## config.mk

```make
export PLATFORM = asap7
export DESIGN_NAME = sap_mem_arbiter
export DESIGN_NICKNAME = d
export VERILOG_FILES = /design/src/rtl/sap_mem_arbiter.sv
export SDC_FILE = /design/constraint.sdc
export NUM_CORES = 1
export LEC_CHECK = 0
export BUFFER_PORTS_ARGS = -buffer_cell BUFx2_ASAP7_75t_R
export CAP_MARGIN = 20
export CORE_MARGIN = 2
export CORE_UTILIZATION = 43
export CORNER = WC
export CTS_CLUSTER_DIAMETER = 20
export DETAILED_ROUTE_END_ITERATION = 10
export GPL_TIMING_DRIVEN = 0
export PLACE_DENSITY_LB_ADDON = 0.05
export SETUP_SLACK_MARGIN = 40.0
export SYNTH_ARGS = -nofsm -noshare
export SYNTH_HDL_FRONTEND = slang
export SYNTH_SLANG_ARGS = --single-unit
```

## constraint.sdc

```tcl
# times in ps, capacitances in fF
create_clock -name clk -period 337 [get_ports clk]
set_clock_uncertainty 5 [all_clocks]
set_input_delay 16.85 -clock clk [delete_from_list [all_inputs] [get_ports clk]]
set_output_delay 16.85 -clock clk [all_outputs]
set_load 0.5 [all_outputs]
```

## src/rtl/sap_mem_arbiter.sv

```systemverilog
// rtl/sap_mem_arbiter.sv - SAP-1 RAM arbiter (CPU vs loader), three-cycle access FSM.
// Optional ARB_ROUND_ROBIN_EN: alternate grants on contention instead of loader priority.
module sap_mem_arbiter #(
    parameter int AW = 4,
    parameter int DW = 8,
    parameter int CW = 8
) (
    input  logic          clk,
    input  logic          rst,
    input  logic          cpu_req,
    input  logic          cpu_we,
    input  logic [AW-1:0] cpu_addr,
    input  logic [DW-1:0] cpu_wdata,
    output logic          cpu_ack,
    output logic [DW-1:0] cpu_rdata,
    input  logic          ldr_req,
    input  logic          ldr_we,
    input  logic [AW-1:0] ldr_addr,
    input  logic [DW-1:0] ldr_wdata,
    output logic          ldr_ack,
    output logic [DW-1:0] ldr_rdata,
    input  logic          ldr_lock,
    output logic          mem_en,
    output logic          mem_we,
    output logic [AW-1:0] mem_addr,
    output logic [DW-1:0] mem_wdata,
    input  logic [DW-1:0] mem_rdata,
    output logic          owner,
    output logic          busy,
    output logic [CW-1:0] conflict_cnt
);

    typedef enum logic [1:0] {
        IDLE   = 2'd0,
        ACCESS = 2'd1,
        RESP   = 2'd2
    } state_t;

    state_t state, next_state;
    logic   cpu_elig, ldr_elig;
    logic   grant, grant_ldr, contend;

    assign cpu_elig = cpu_req && !ldr_lock;
    assign ldr_elig = ldr_req;

    always_ff @(posedge clk) begin
        if (rst) begin
            state <= IDLE;
        end else begin
            state <= next_state;
        end
    end

    always_comb begin
        next_state = state;
        grant      = 1'b0;
        grant_ldr  = 1'b0;
        contend    = 1'b0;
        case (state)
            IDLE: begin
                if (cpu_elig || ldr_elig) begin
                    next_state = ACCESS;
                    grant      = 1'b1;
                    contend    = cpu_elig && ldr_elig;
                    if (contend) begin
`ifdef ARB_ROUND_ROBIN_EN
                        grant_ldr = !owner;
`else
                        grant_ldr = 1'b1;
`endif
                    end else begin
                        grant_ldr = ldr_elig;
                    end
                end
            end
            ACCESS:  next_state = RESP;
            RESP:    next_state = IDLE;
            default: next_state = IDLE;
        endcase
    end

    // mem_addr/mem_wdata double as the latched request registers; mem_we is only
    // ever set on a grant so it can never be high without mem_en.
    always_ff @(posedge clk) begin
        if (rst) begin
            mem_en       <= 1'b0;
            mem_we       <= 1'b0;
            mem_addr     <= '0;
            mem_wdata    <= '0;
            cpu_ack      <= 1'b0;
            ldr_ack      <= 1'b0;
            owner        <= 1'b0;
            busy         <= 1'b0;
            conflict_cnt <= '0;
        end else begin
            mem_en  <= grant;
            busy    <= (next_state != IDLE);
            cpu_ack <= (state == ACCESS) && !owner;
            ldr_ack <= (state == ACCESS) && owner;
            mem_we  <= grant ? (grant_ldr ? ldr_we : cpu_we) : 1'b0;
            if (grant) begin
                owner     <= grant_ldr;
                mem_addr  <= grant_ldr ? ldr_addr : cpu_addr;
                mem_wdata <= grant_ldr ? ldr_wdata : cpu_wdata;
            end
            if (contend && (conflict_cnt != {CW{1'b1}})) begin
                conflict_cnt <= conflict_cnt + CW'(1);
            end
        end
    end

    assign cpu_rdata = mem_rdata;
    assign ldr_rdata = mem_rdata;

endmodule

```

==> results.tsv, run 1 <==
stage	metric	value	unit
sta	rsz0062_at_grt	true	
layout	syn2layout_area_growth	54.6	%
clock_network	cts_max_level	1	
worst_setup_path	reg2regPathDepth	6	
global_routing	grt_start_max_net_pins	15	
power_and_ir_drop	p_per_area	5180	nW/um^2
clock_network	clk_pin_slew	70	ps
synthesis	synthAdderAreaFrac	0	%
sta	setup_violations	19	
global_routing	overflow	0	
worst_hold_path	hold_depth	4	
clock_network	cts_inserted_buffers	3	
layout	antenna_cells	0	
synthesis	synth.distinct_cells	26	
flow_run	drv_cap	0	
synthesis	synth_comb_area_leader	compound AO/OA/AOI/OAI gates	
die	core	47.4	sq um
power_and_ir_drop	p_leak	443	nW
placement	dpl.hpwl	481	um
routing	drt_pass1_iterations	4	
synthesis	syn_nets	219	
sta	fin_ws	-23.7	ps
routing	avgRoutedWirePerCell	1.78	um
die	dieArea	123	sq um
synthesis	synth-seq-cells	27	
routing	via_count	2054	
synthesis	synth_simple_gate_area_share	20.2	%
status	status	finished with violations	
power_and_ir_drop	ir_drop	0.00161	V
worst_setup_path	worstSetupPathType	reg2reg	
synthesis	synth_xor_area_share	0	%
sta	setup_tns	-329	ps
layout	fin_nets	337	
synthesis	ys.flop_type	DFFHQNx1	
power_and_ir_drop	p_clk_share	18.0	%
clock_network	cts_tree	done	
power_and_ir_drop	sw_frac_of_total	26.1	%
clock_network	clock-sinks	27	
worst_setup_path	cp.arrival	436	ps
power_and_ir_drop	pwr-share-comb	34.0	%
clock_network	max-clock-path-buffers	2	
sta	min_period	361	ps
power_and_ir_drop	power_frac_seq	48.0	%
worst_setup_path	cp.required	412	ps
worst_setup_path	cp_max_fo	10	
placement	pre_cts_ws	-31.8	ps
synthesis	synth_compound_area_share	22.6	%
die	num_rows	25	
layout	drive_gt1_share	63.6	%
synthesis	synth.avg_cell_area	0.120	sq um
power_and_ir_drop	power.internal	127	uW
sta	period_share	107	%
sta	tightest_slew	95.5	ps
clock_network	cts_root_buf	BUFx2	
synthesis	ys_top_cells_by_area	DFFHQNx1 37%, BUFx2 9.8%, AO221x1 8.1%	
synthesis	async_flop_share	0	%
routing	vias_per_cell	5.92	
placement	portBuffers	71	
synthesis	netlist_top_cells_count	29 x BUFx2, 29 x INVx1, 27 x DFFHQNx1	
global_routing	grtUsageTotal	5.98	%
synthesis	syn-cell-area	21.6	sq um
die	io_pins	81	
power_and_ir_drop	p_switching	45.1	uW
worst_setup_path	start_kind	flop	
synthesis	synth_top_cell_area_share	36.5	%
sta	slew_headroom	70.2	%
worst_setup_path	worstSetupEndpointType	flop	
worst_hold_path	min-delay-path-class	in2reg	
global_routing	grt_pass1_wl	958	um
sta	drv_slew	0	
synthesis	yosysSeqAreaShare	36.5	%
status	violations	setup timing	
synthesis	syn_inst	180	
synthesis	yosysTopAreaCell	DFFHQNx1	
sta	timing.final.hold_violations	0	
die	initial_core_util	45.5	%
placement	gp_congestion	0.536	
die	fp.dieW	11.1	um
sta	max_freq	2770	MHz
routing	drc_errors	0	
synthesis	synth-warning-count	1	
routing	detail-route-antenna-nets	0	
global_routing	grt_pass1_vias	1975	
routing	drtIter0Drc	58	
clock_network	clk-insertion-delay-late	75	ps
routing	wirelength	616	um
die	die_h	11.1	um
worst_setup_path	r2r_setup_slack	-24	ps
sta	holdWs	5.02	ps
==> cell families (layout without fill, tap and decap cells) <==
logic type,Yosys count,count (layout)
buffers and inverters,70,187
AND/OR/NAND/NOR,44,44
flip-flops,27,27
AO/OA/AOI/OAI,39,39
==> repair_timing <==
item	4_1_cts	5_1_grt
pin swaps	16	8
gates resized for setup	18	20
hold buffers	16	1
endpoints found under the setup margin	24	31
setup buffers	20	4
cloned	1	0
endpoints found under the hold margin	19	1
==> sequential cells by signal, summed over array words and instances, names as in the netlist, 2 cells and up <==
name / count
conflict_cnt: 8
mem_addr: 4
mem_wdata: 8
state: 2
==> layer usage <==
layer  part of all wire (%)  wire length (um)  GRT usage (%)  up-vias
M7                        0                 0              0        -
M6                        0                 0              0        0
M5                      6.5                40           2.35        0
M4                       12                75           3.23       42
M3                       45               280           11.8      142
M2                       36               221           11.8     1031
M1                        -                 -              -      839
==> worst paths after layout <==
kind	startpoint	endpoint
max	state[1]	mem_wdata[6]
min	ldr_lock	conflict_cnt[5]
max reg2reg	state[1]	mem_wdata[6]
min reg2reg	conflict_cnt[7]	conflict_cnt[7]
==> critical path, cell delays in order (launching register included) <==
cell and delay, ps:
DFFHQNx1 113, NAND2x1 25, OR3x1 58, BUFx6f 39, AO221x1 42, OA211x2 53
BUFx3 29
==> layout by cell type, fill, tap and decap left out, types with 2 or more instances in the layout <==
cell type	instances
OR5x1	2
BUFx6f	12
NAND2x1	3
AND3x1	5
AO221x1	12
NOR2x2	2
AOI21x1	4
OAI21x1	4
OR4x1	2
BUFx3	25
DFFHQNx1	27
AND5x2	2
INVx3	3
AND4x1	13
INVx1	26
OR3x1	7
BUFx2	120
AND2x2	2
OA211x2	14
OA21x2	2
==> per-stage QoR <==
step	power, mW	instances	util, %	cell area, sq um
floorplan	0.117	180	-	22.1
global placement	0.133	301	60.7	28.8
detailed placement	0.134	301	60.7	28.8
CTS	0.171	342	68.6	32.5
global route	0.178	347	70.4	33.3
finish	0.173	347	70.4	33.3
==> area by class of cell <==
type,count,area [sq um]
repair buffers,113,9.04
clock buffers,4,0.292
fillers,288,14.0
plain buffers,40,3.35
well taps,50,1.46
flip-flops and latches,27,7.87
multi-input cells,83,9.91
inverters,30,1.41
==> power by group through the flow <==
stage	Sequential, mW	Combinational, mW	Clock (mW)
after global routing	0.0831	0.0619	0.0329
after detailed placement	0.0862	0.0475	0
final	0.0828	0.0587	0.0311
after global placement	0.0861	0.0473	0
after CTS	0.0828	0.0573	0.0314
after floorplan	0.0859	0.0312	0
No activity file was read; power rests on OpenSTA's default activity.
==> run 2, diff against run 1 <==
--- a/config.mk
+++ b/config.mk
@@ -7,6 +7,7 @@
 export LEC_CHECK = 0
 export BUFFER_PORTS_ARGS = -buffer_cell BUFx2_ASAP7_75t_R
 export CAP_MARGIN = 20
+export CORE_ASPECT_RATIO = 0.5
 export CORE_MARGIN = 2
 export CORE_UTILIZATION = 43
 export CORNER = WC
==> run 2 against run 1 <==
Against the previous run: clock power increased by 76%; die area is 2.8% higher; sequential cell count unchanged; wire length up 2.1%; largest cell class unchanged; the run still ends with setup timing unresolved; global-route usage is 0.10 points lower; maximum frequency fell by 0.85%; via count down 0.68%; first-iteration DRC count decreased by 12%; critical endpoint is now mem_addr[2]; sequential power about the same; combinational power is 5.6% lower.
==> results.tsv, run 2 (same netlist as run 1, synthesis figures left out) <==
stage	metric	value	unit	change
placement	portBuffers	71		unchanged
die	die_h	9.01	um	was 11.1 um
power_and_ir_drop	p_per_area	5950	nW/um^2	was 5180 nW/um^2
status	status	finished with violations		unchanged
worst_setup_path	slowest_stage	DFFHQNx1		unchanged
worst_setup_path	path_cells	NAND2x1 > OR3x1 > BUFx6f > AO221x1 > OA211x2 > BUFx3		unchanged
routing	vias_per_cell	6.18		was 5.92
layout	most-common-layout-cells	124 x BUFx2, 27 x DFFHQNx1, 26 x INVx1		was 120 x BUFx2, 27 x DFFHQNx1, 26 x INVx1
worst_setup_path	worstSetupPathType	reg2reg		unchanged
clock_network	cts_root_buf	BUFx2		unchanged
worst_setup_path	cp.arrival	445	ps	was 436 ps
power_and_ir_drop	p_leak	432	nW	was 443 nW
flow_run	drv_cap	0		unchanged
layout	fin_util	71.1	%	was 70.4%
power_and_ir_drop	ir_drop	0.00314	V	was 0.00161 V
placement	pre_cts_ws	-35.6	ps	was -31.8 ps
worst_setup_path	cp_max_fo	9		was 10
worst_hold_path	min-delay-path-class	in2reg		unchanged
sta	timing.final.hold_violations	0		unchanged
global_routing	overflow	0		unchanged
worst_setup_path	cp_top_family	flip-flops		unchanged
worst_hold_path	hold_depth	3		was 4
clock_network	cts_max_level	1		unchanged
sta	setup_violations	19		unchanged
clock_network	clock-sinks	27		unchanged
clock_network	cts_inserted_buffers	3		unchanged
power_and_ir_drop	p_switching	46.8	uW	was 45.1 uW
placement	dpl.hpwl	490	um	was 481 um
power_and_ir_drop	sw_frac_of_total	24.3	%	was 26.1%
sta	max_freq	2750	MHz	was 2770 MHz
die	core	45.6	sq um	was 47.4 sq um
layout	drive_gt1_share	62.2	%	was 63.6%
worst_setup_path	r2r_setup_slack	-27	ps	was -24 ps
layout	fin_nets	336		was 337
routing	wirelength	629	um	was 616 um
sta	drv_slew	0		unchanged
power_and_ir_drop	power_frac_seq	43.0	%	was 48.0%
layout	layout_commonest_cell	BUFx2		unchanged
status	violations	setup timing		unchanged
worst_setup_path	path_buf_inv	2		unchanged
layout	largestRegisters	conflict_cnt: 8 flops, mem_wdata: 8 flops, mem_addr: 4 flops		unchanged
sta	fin_ws	-26.8	ps	was -23.7 ps
global_routing	grtUsageTotal	5.88	%	was 5.98%
worst_hold_path	hp-start	ldr_req		was ldr_lock
sta	min_period	364	ps	was 361 ps
global_routing	grt_pass1_wl	949	um	was 958 um
die	dieArea	126	sq um	was 123 sq um
die	io_pins	81		unchanged
die	initial_core_util	47.3	%	was 45.5%
clock_network	max-clock-path-buffers	2		unchanged
clock_network	clk-insertion-delay-late	78	ps	was 75 ps
sta	slew_headroom	69.1	%	was 70.2%
worst_hold_path	holdPathEnd	state[0]		was conflict_cnt[5]
placement	gp_congestion	0.547		was 0.536
sta	tightest_slew	98.7	ps	was 95.5 ps
routing	drc_errors	0		unchanged
routing	drt_pass1_iterations	4		unchanged
worst_setup_path	r2r-end	mem_addr[2]		was mem_wdata[6]
worst_setup_path	r2r-start	state[0]		was state[1]
power_and_ir_drop	power.internal	146	uW	was 127 uW
sta	holdWs	11.5	ps	was 5.02 ps
power_and_ir_drop	pwr-share-comb	28.7	%	was 34.0%
layout	antenna_cells	0		unchanged
power_and_ir_drop	p_clk_share	28.4	%	was 18.0%
global_routing	grt_pass1_vias	1936		was 1975
die	num_rows	17		was 25
routing	avgRoutedWirePerCell	1.91	um	was 1.78 um
worst_setup_path	start_kind	flop		unchanged
clock_network	cts_tree	done		unchanged
worst_setup_path	reg2regPathDepth	6		unchanged
sta	period_share	108	%	was 107%
routing	drtIter0Drc	51		was 58
routing	detail-route-antenna-nets	0		unchanged
worst_setup_path	worstSetupEndpointType	flop		unchanged
worst_setup_path	max_stage_delay	118	ps	was 113 ps
layout	syn2layout_area_growth	50.4	%	was 54.6%
clock_network	clk_pin_slew	76	ps	was 70 ps
routing	via_count	2040		was 2054
die	fp.dieW	14.0	um	was 11.1 um
worst_setup_path	cp.required	418	ps	was 412 ps
global_routing	grt_start_max_net_pins	17		was 15
sta	rsz0062_at_grt	true		unchanged
[run 2: worst max-delay path by stage]
stage / startpoint / cells after the start / to
4_1_cts: state[1] / 6 / mem_addr[2]
5_1_grt: state[1] / 6 / mem_addr[2]
6_report: state[0] / 6 / mem_addr[2]
3_5_place_dp: conflict_cnt[1] / 4 / conflict_cnt[7]
3_3_place_gp: conflict_cnt[0] / 4 / conflict_cnt[7]
2_1_floorplan: conflict_cnt[1] / 4 / conflict_cnt[7]
[run 2: per-stage QoR]
| step | instances | instance area [sq um] | power [mW] | TNS (ps) |
|---|---|---|---|---|
| detailed placement | 285 | 28.3 | 0.134 | -363 |
| global placement | 285 | 28.3 | 0.133 | -347 |
| finish | 330 | 32.4 | 0.193 | -373 |
| CTS | 326 | 32.0 | 0.194 | -367 |
| global route | 330 | 32.4 | 0.198 | -582 |
| floorplan | 180 | 22.1 | 0.117 | -142 |
[run 2: worst reg2reg max path: cells and delay by family, from the launching register on]
family | cells | stage delay [ps]
flip-flops | 1 | 118
buffers and inverters | 2 | 67
AO/OA/AOI/OAI | 2 | 97
AND/OR/NAND/NOR | 2 | 85
[run 2: power groups by stage]
stage	clock network, mW	registers [mW]	logic, mW
global route	0.0569	0.0832	0.0581
CTS	0.0552	0.0830	0.0554
floorplan	0	0.0859	0.0312
global placement	0	0.0861	0.0472
detailed placement	0	0.0862	0.0475
finish	0.0548	0.0829	0.0554
[run 2: final cells by class]
| class | count | area, sq um |
|---|---|---|
| Buffer | 40 | 3.34 |
| Sequential cell | 27 | 7.87 |
| Clock buffer | 4 | 0.656 |
| Multi-Input combinational cell | 83 | 9.65 |
| Timing Repair Buffer | 112 | 8.54 |
| Fill cell | 273 | 13.2 |
| Tap cell | 34 | 0.991 |
| Inverter | 30 | 1.39 |
[run 2: what timing repair did]
action | CTS | global route
gates resized for setup | 11 | 9
setup buffers | 17 | 3
hold buffers | 18 | 1
hold endpoints to repair | 21 | 1
setup endpoints to repair | 24 | 31
pin swaps | 9 | 2
gates cloned | 2 | 0
[run 2: layer usage]
layer | wire (um) | vias to the layer above | GRT usage [%]
M4 | 95 | 35 | 4.41
M2 | 239 | 1022 | 12.0
M6 | 0 | 0 | 0
M5 | 38 | 0 | 1.55
M7 | 0 | - | 0
M1 | - | 838 | -
M3 | 256 | 145 | 10.8
==> run 3, diff against run 2 <==
--- a/config.mk
+++ b/config.mk
@@ -9,7 +9,7 @@
 export CAP_MARGIN = 20
 export CORE_ASPECT_RATIO = 0.5
 export CORE_MARGIN = 2
-export CORE_UTILIZATION = 43
+export CORE_UTILIZATION = 51
 export CORNER = WC
 export CTS_CLUSTER_DIAMETER = 20
 export DETAILED_ROUTE_END_ITERATION = 10
==> constraint.sdc (replaced) <==
# times in ps, capacitances in fF
create_clock -name clk -period 475 [get_ports clk]
set_clock_uncertainty 5 [all_clocks]
set_input_delay 23.75 -clock clk [delete_from_list [all_inputs] [get_ports clk]]
set_output_delay 23.75 -clock clk [all_outputs]
set_load 1 [all_outputs]
==> run 3 against run 2 <==
Against the previous run: the run now ends clean; register-to-register slack improved by 81 ps; sequential share of layout area increased by 2.4 points; die area decreased by 10%; first-iteration DRC count increased by 41%; cell count decreased by 7.9%; critical endpoint is now conflict_cnt[7]; total power decreased by 31%.
==> results.tsv, run 3 (same netlist as run 1, synthesis figures left out) <==
stage	metric	value	unit	change
status	status	completed		was finished with violations
worst_setup_path	path_cells	OR3x1 > OR5x1 > OR5x1 > AOI21x1 > BUFx2		was NAND2x1 > OR3x1 > BUFx6f > AO221x1 > OA211x2 > BUFx3
die	die_h	8.60	um	was 9.01 um
sta	period_share	88.6	%	was 108%
global_routing	grt_pass1_wl	882	um	was 949 um
sta	timing.final.hold_violations	0		unchanged
sta	rsz0062_at_grt	false		was true
worst_setup_path	critical_path.most_common_cell	OR5x1		
worst_setup_path	worstSetupPathType	reg2reg		unchanged
clock_network	clk-insertion-delay-late	78	ps	about the same
worst_setup_path	worstSetupEndpointType	flop		unchanged
die	initial_core_util	54.7	%	was 47.3%
routing	detail-route-antenna-nets	0		unchanged
power_and_ir_drop	total_power	133	uW	was 193 uW
sta	slew_headroom	68.5	%	was 69.1%
die	fp.dieW	13.2	um	was 14.0 um
worst_setup_path	path_buf_inv	1		was 2
routing	avgRoutedWirePerCell	1.95	um	was 1.91 um
layout	most-common-layout-cells	120 x BUFx2, 29 x INVx1, 27 x DFFHQNx1		was 124 x BUFx2, 27 x DFFHQNx1, 26 x INVx1
layout	syn2layout_area_growth	37.1	%	was 50.4%
layout	fin_nets	312		was 336
die	num_rows	16		was 17
routing	wirelength	593	um	was 629 um
clock_network	postCtsSetupBuffers	0		was 17
clock_network	cts_max_level	1		unchanged
sta	setup_tns	0	ps	was -373 ps
routing	via_count	1962		was 2040
worst_setup_path	start_kind	flop		unchanged
routing	vias_per_cell	6.45		was 6.18
clock_network	cts_inserted_buffers	3		unchanged
routing	drtIter0Drc	72		was 51
worst_setup_path	max_stage_delay	125	ps	was 118 ps
layout	layout_commonest_cell	BUFx2		unchanged
layout	ff_latch_area	7.87	sq um	unchanged
layout	multi_input_area	9.23	sq um	was 9.65 sq um
power_and_ir_drop	p_leak	373	nW	was 432 nW
clock_network	clk_pin_slew	76	ps	about the same
die	core	39.4	sq um	was 45.6 sq um
worst_setup_path	slowest_stage	DFFHQNx1		unchanged
die	dieArea	113	sq um	was 126 sq um
global_routing	grtUsageTotal	5.97	%	was 5.88%
flow_run	drv_cap	0		unchanged
sta	max_freq	2380	MHz	was 2750 MHz
worst_setup_path	cp.required	538	ps	was 418 ps
clock_network	max-clock-path-buffers	2		unchanged
worst_setup_path	cp.arrival	484	ps	was 445 ps
sta	drv_slew	0		unchanged
worst_setup_path	cp_top_family	simple AND/OR/NAND/NOR gates		was flip-flops
clock_network	cts_resized	0		was 11
worst_setup_path	r2r_setup_slack	54	ps	was -27 ps
die	io_pins	81		unchanged
layout	largestRegisters	conflict_cnt: 8 flops, mem_wdata: 8 flops, mem_addr: 4 flops		unchanged
clock_network	clock-sinks	27		unchanged
power_and_ir_drop	p_per_area	4480	nW/um^2	was 5950 nW/um^2
sta	tightest_slew	101	ps	was 98.7 ps
sta	setup_violations	0		was 19
layout	drive_gt1_share	56.6	%	was 62.2%
placement	gp_congestion	0.558		was 0.547
clock_network	cts_tree	done		unchanged
global_routing	overflow	0		unchanged
routing	drc_errors	0		unchanged
global_routing	grt_start_max_net_pins	17		unchanged
routing	drt_pass1_iterations	4		unchanged
worst_hold_path	min-delay-path-class	in2reg		unchanged
global_routing	grt_pass1_vias	1819		was 1936
placement	dpl.hpwl	479	um	was 490 um
sta	min_period	421	ps	was 364 ps
power_and_ir_drop	ir_drop	0.00161	V	was 0.00314 V
placement	portBuffers	71		unchanged
layout	antenna_cells	0		unchanged
layout	num-fill-cells	221		was 273
clock_network	cts_root_buf	BUFx2		unchanged
worst_setup_path	cp_max_fo	6		was 9
run 3: cell types whose count changed in the layout (fill, tap and decap cells not counted), sizes merged:
cell and change:
BUF -24
run 3: final cells by class:
type	count	area share, %
sequential	27	26.6
inverter	30	4.49
buffer	40	10.6
tap	32	3.16
multi-input combinational	83	31.2
clock buffer	4	2.22
timing repair buffer	88	21.7
run 3: worst paths after layout:
check                                      from         endpoint  cells after the start
worst max-delay path            conflict_cnt[1]  conflict_cnt[7]                      5
worst min-delay path               ldr_wdata[0]     mem_wdata[0]                      3
worst min register to register            owner          cpu_ack                      1
worst max register to register  conflict_cnt[1]  conflict_cnt[7]                      5
run 3: what timing repair did:
| action | CTS | global route |
|---|---|---|
| endpoints found under the hold margin | 7 | 11 |
| setup endpoints to repair | 0 | 0 |
| hold buffers | 6 | 11 |
run 3: per-layer routing:
layer	part of all wire, %	wire length, um	track usage, %	vias to the layer above
M6	0	0	0	0
M3	40	238	10.4	161
M5	7.1	42	2.43	0
M1	-	-	-	790
M2	36	212	11.7	970
M7	0	0	0	-
M4	17	99	4.96	41
run 3: through the flow:
| stage | cells | setup WS (ps) | hold WS (ps) | util (%) | instance area (sq um) |
|---|---|---|---|---|---|
| final | 304 | 54.1 | 4.67 | 75.0 | 29.6 |
| after CTS | 293 | 57.5 | 0.424 | 73.0 | 28.8 |
| after global placement | 283 | 90.6 | 46.5 | 70.2 | 27.7 |
| after floorplan | 180 | 103 | 43.4 | - | 21.6 |
| after detailed placement | 283 | 89.7 | 46.9 | 70.2 | 27.7 |
| after global routing | 304 | 43.4 | -0.0611 | 75.0 | 29.6 |
run 3: where the power goes:
group | switching [mW] | internal (mW) | total [mW]
Sequential | 0.00148 | 0.0574 | 0.0590
Combinational | 0.0144 | 0.0205 | 0.0352
Clock | 0.0167 | 0.0217 | 0.0384
Total | 0.0326 | 0.0996 | 0.133
run 3: worst register-to-register path: cells and delay by family, from the launching register on:
kind,cells,stage delay [ps]
simple gates,3,231
flops,1,125
compound gates,1,20
buf+inv,1,29
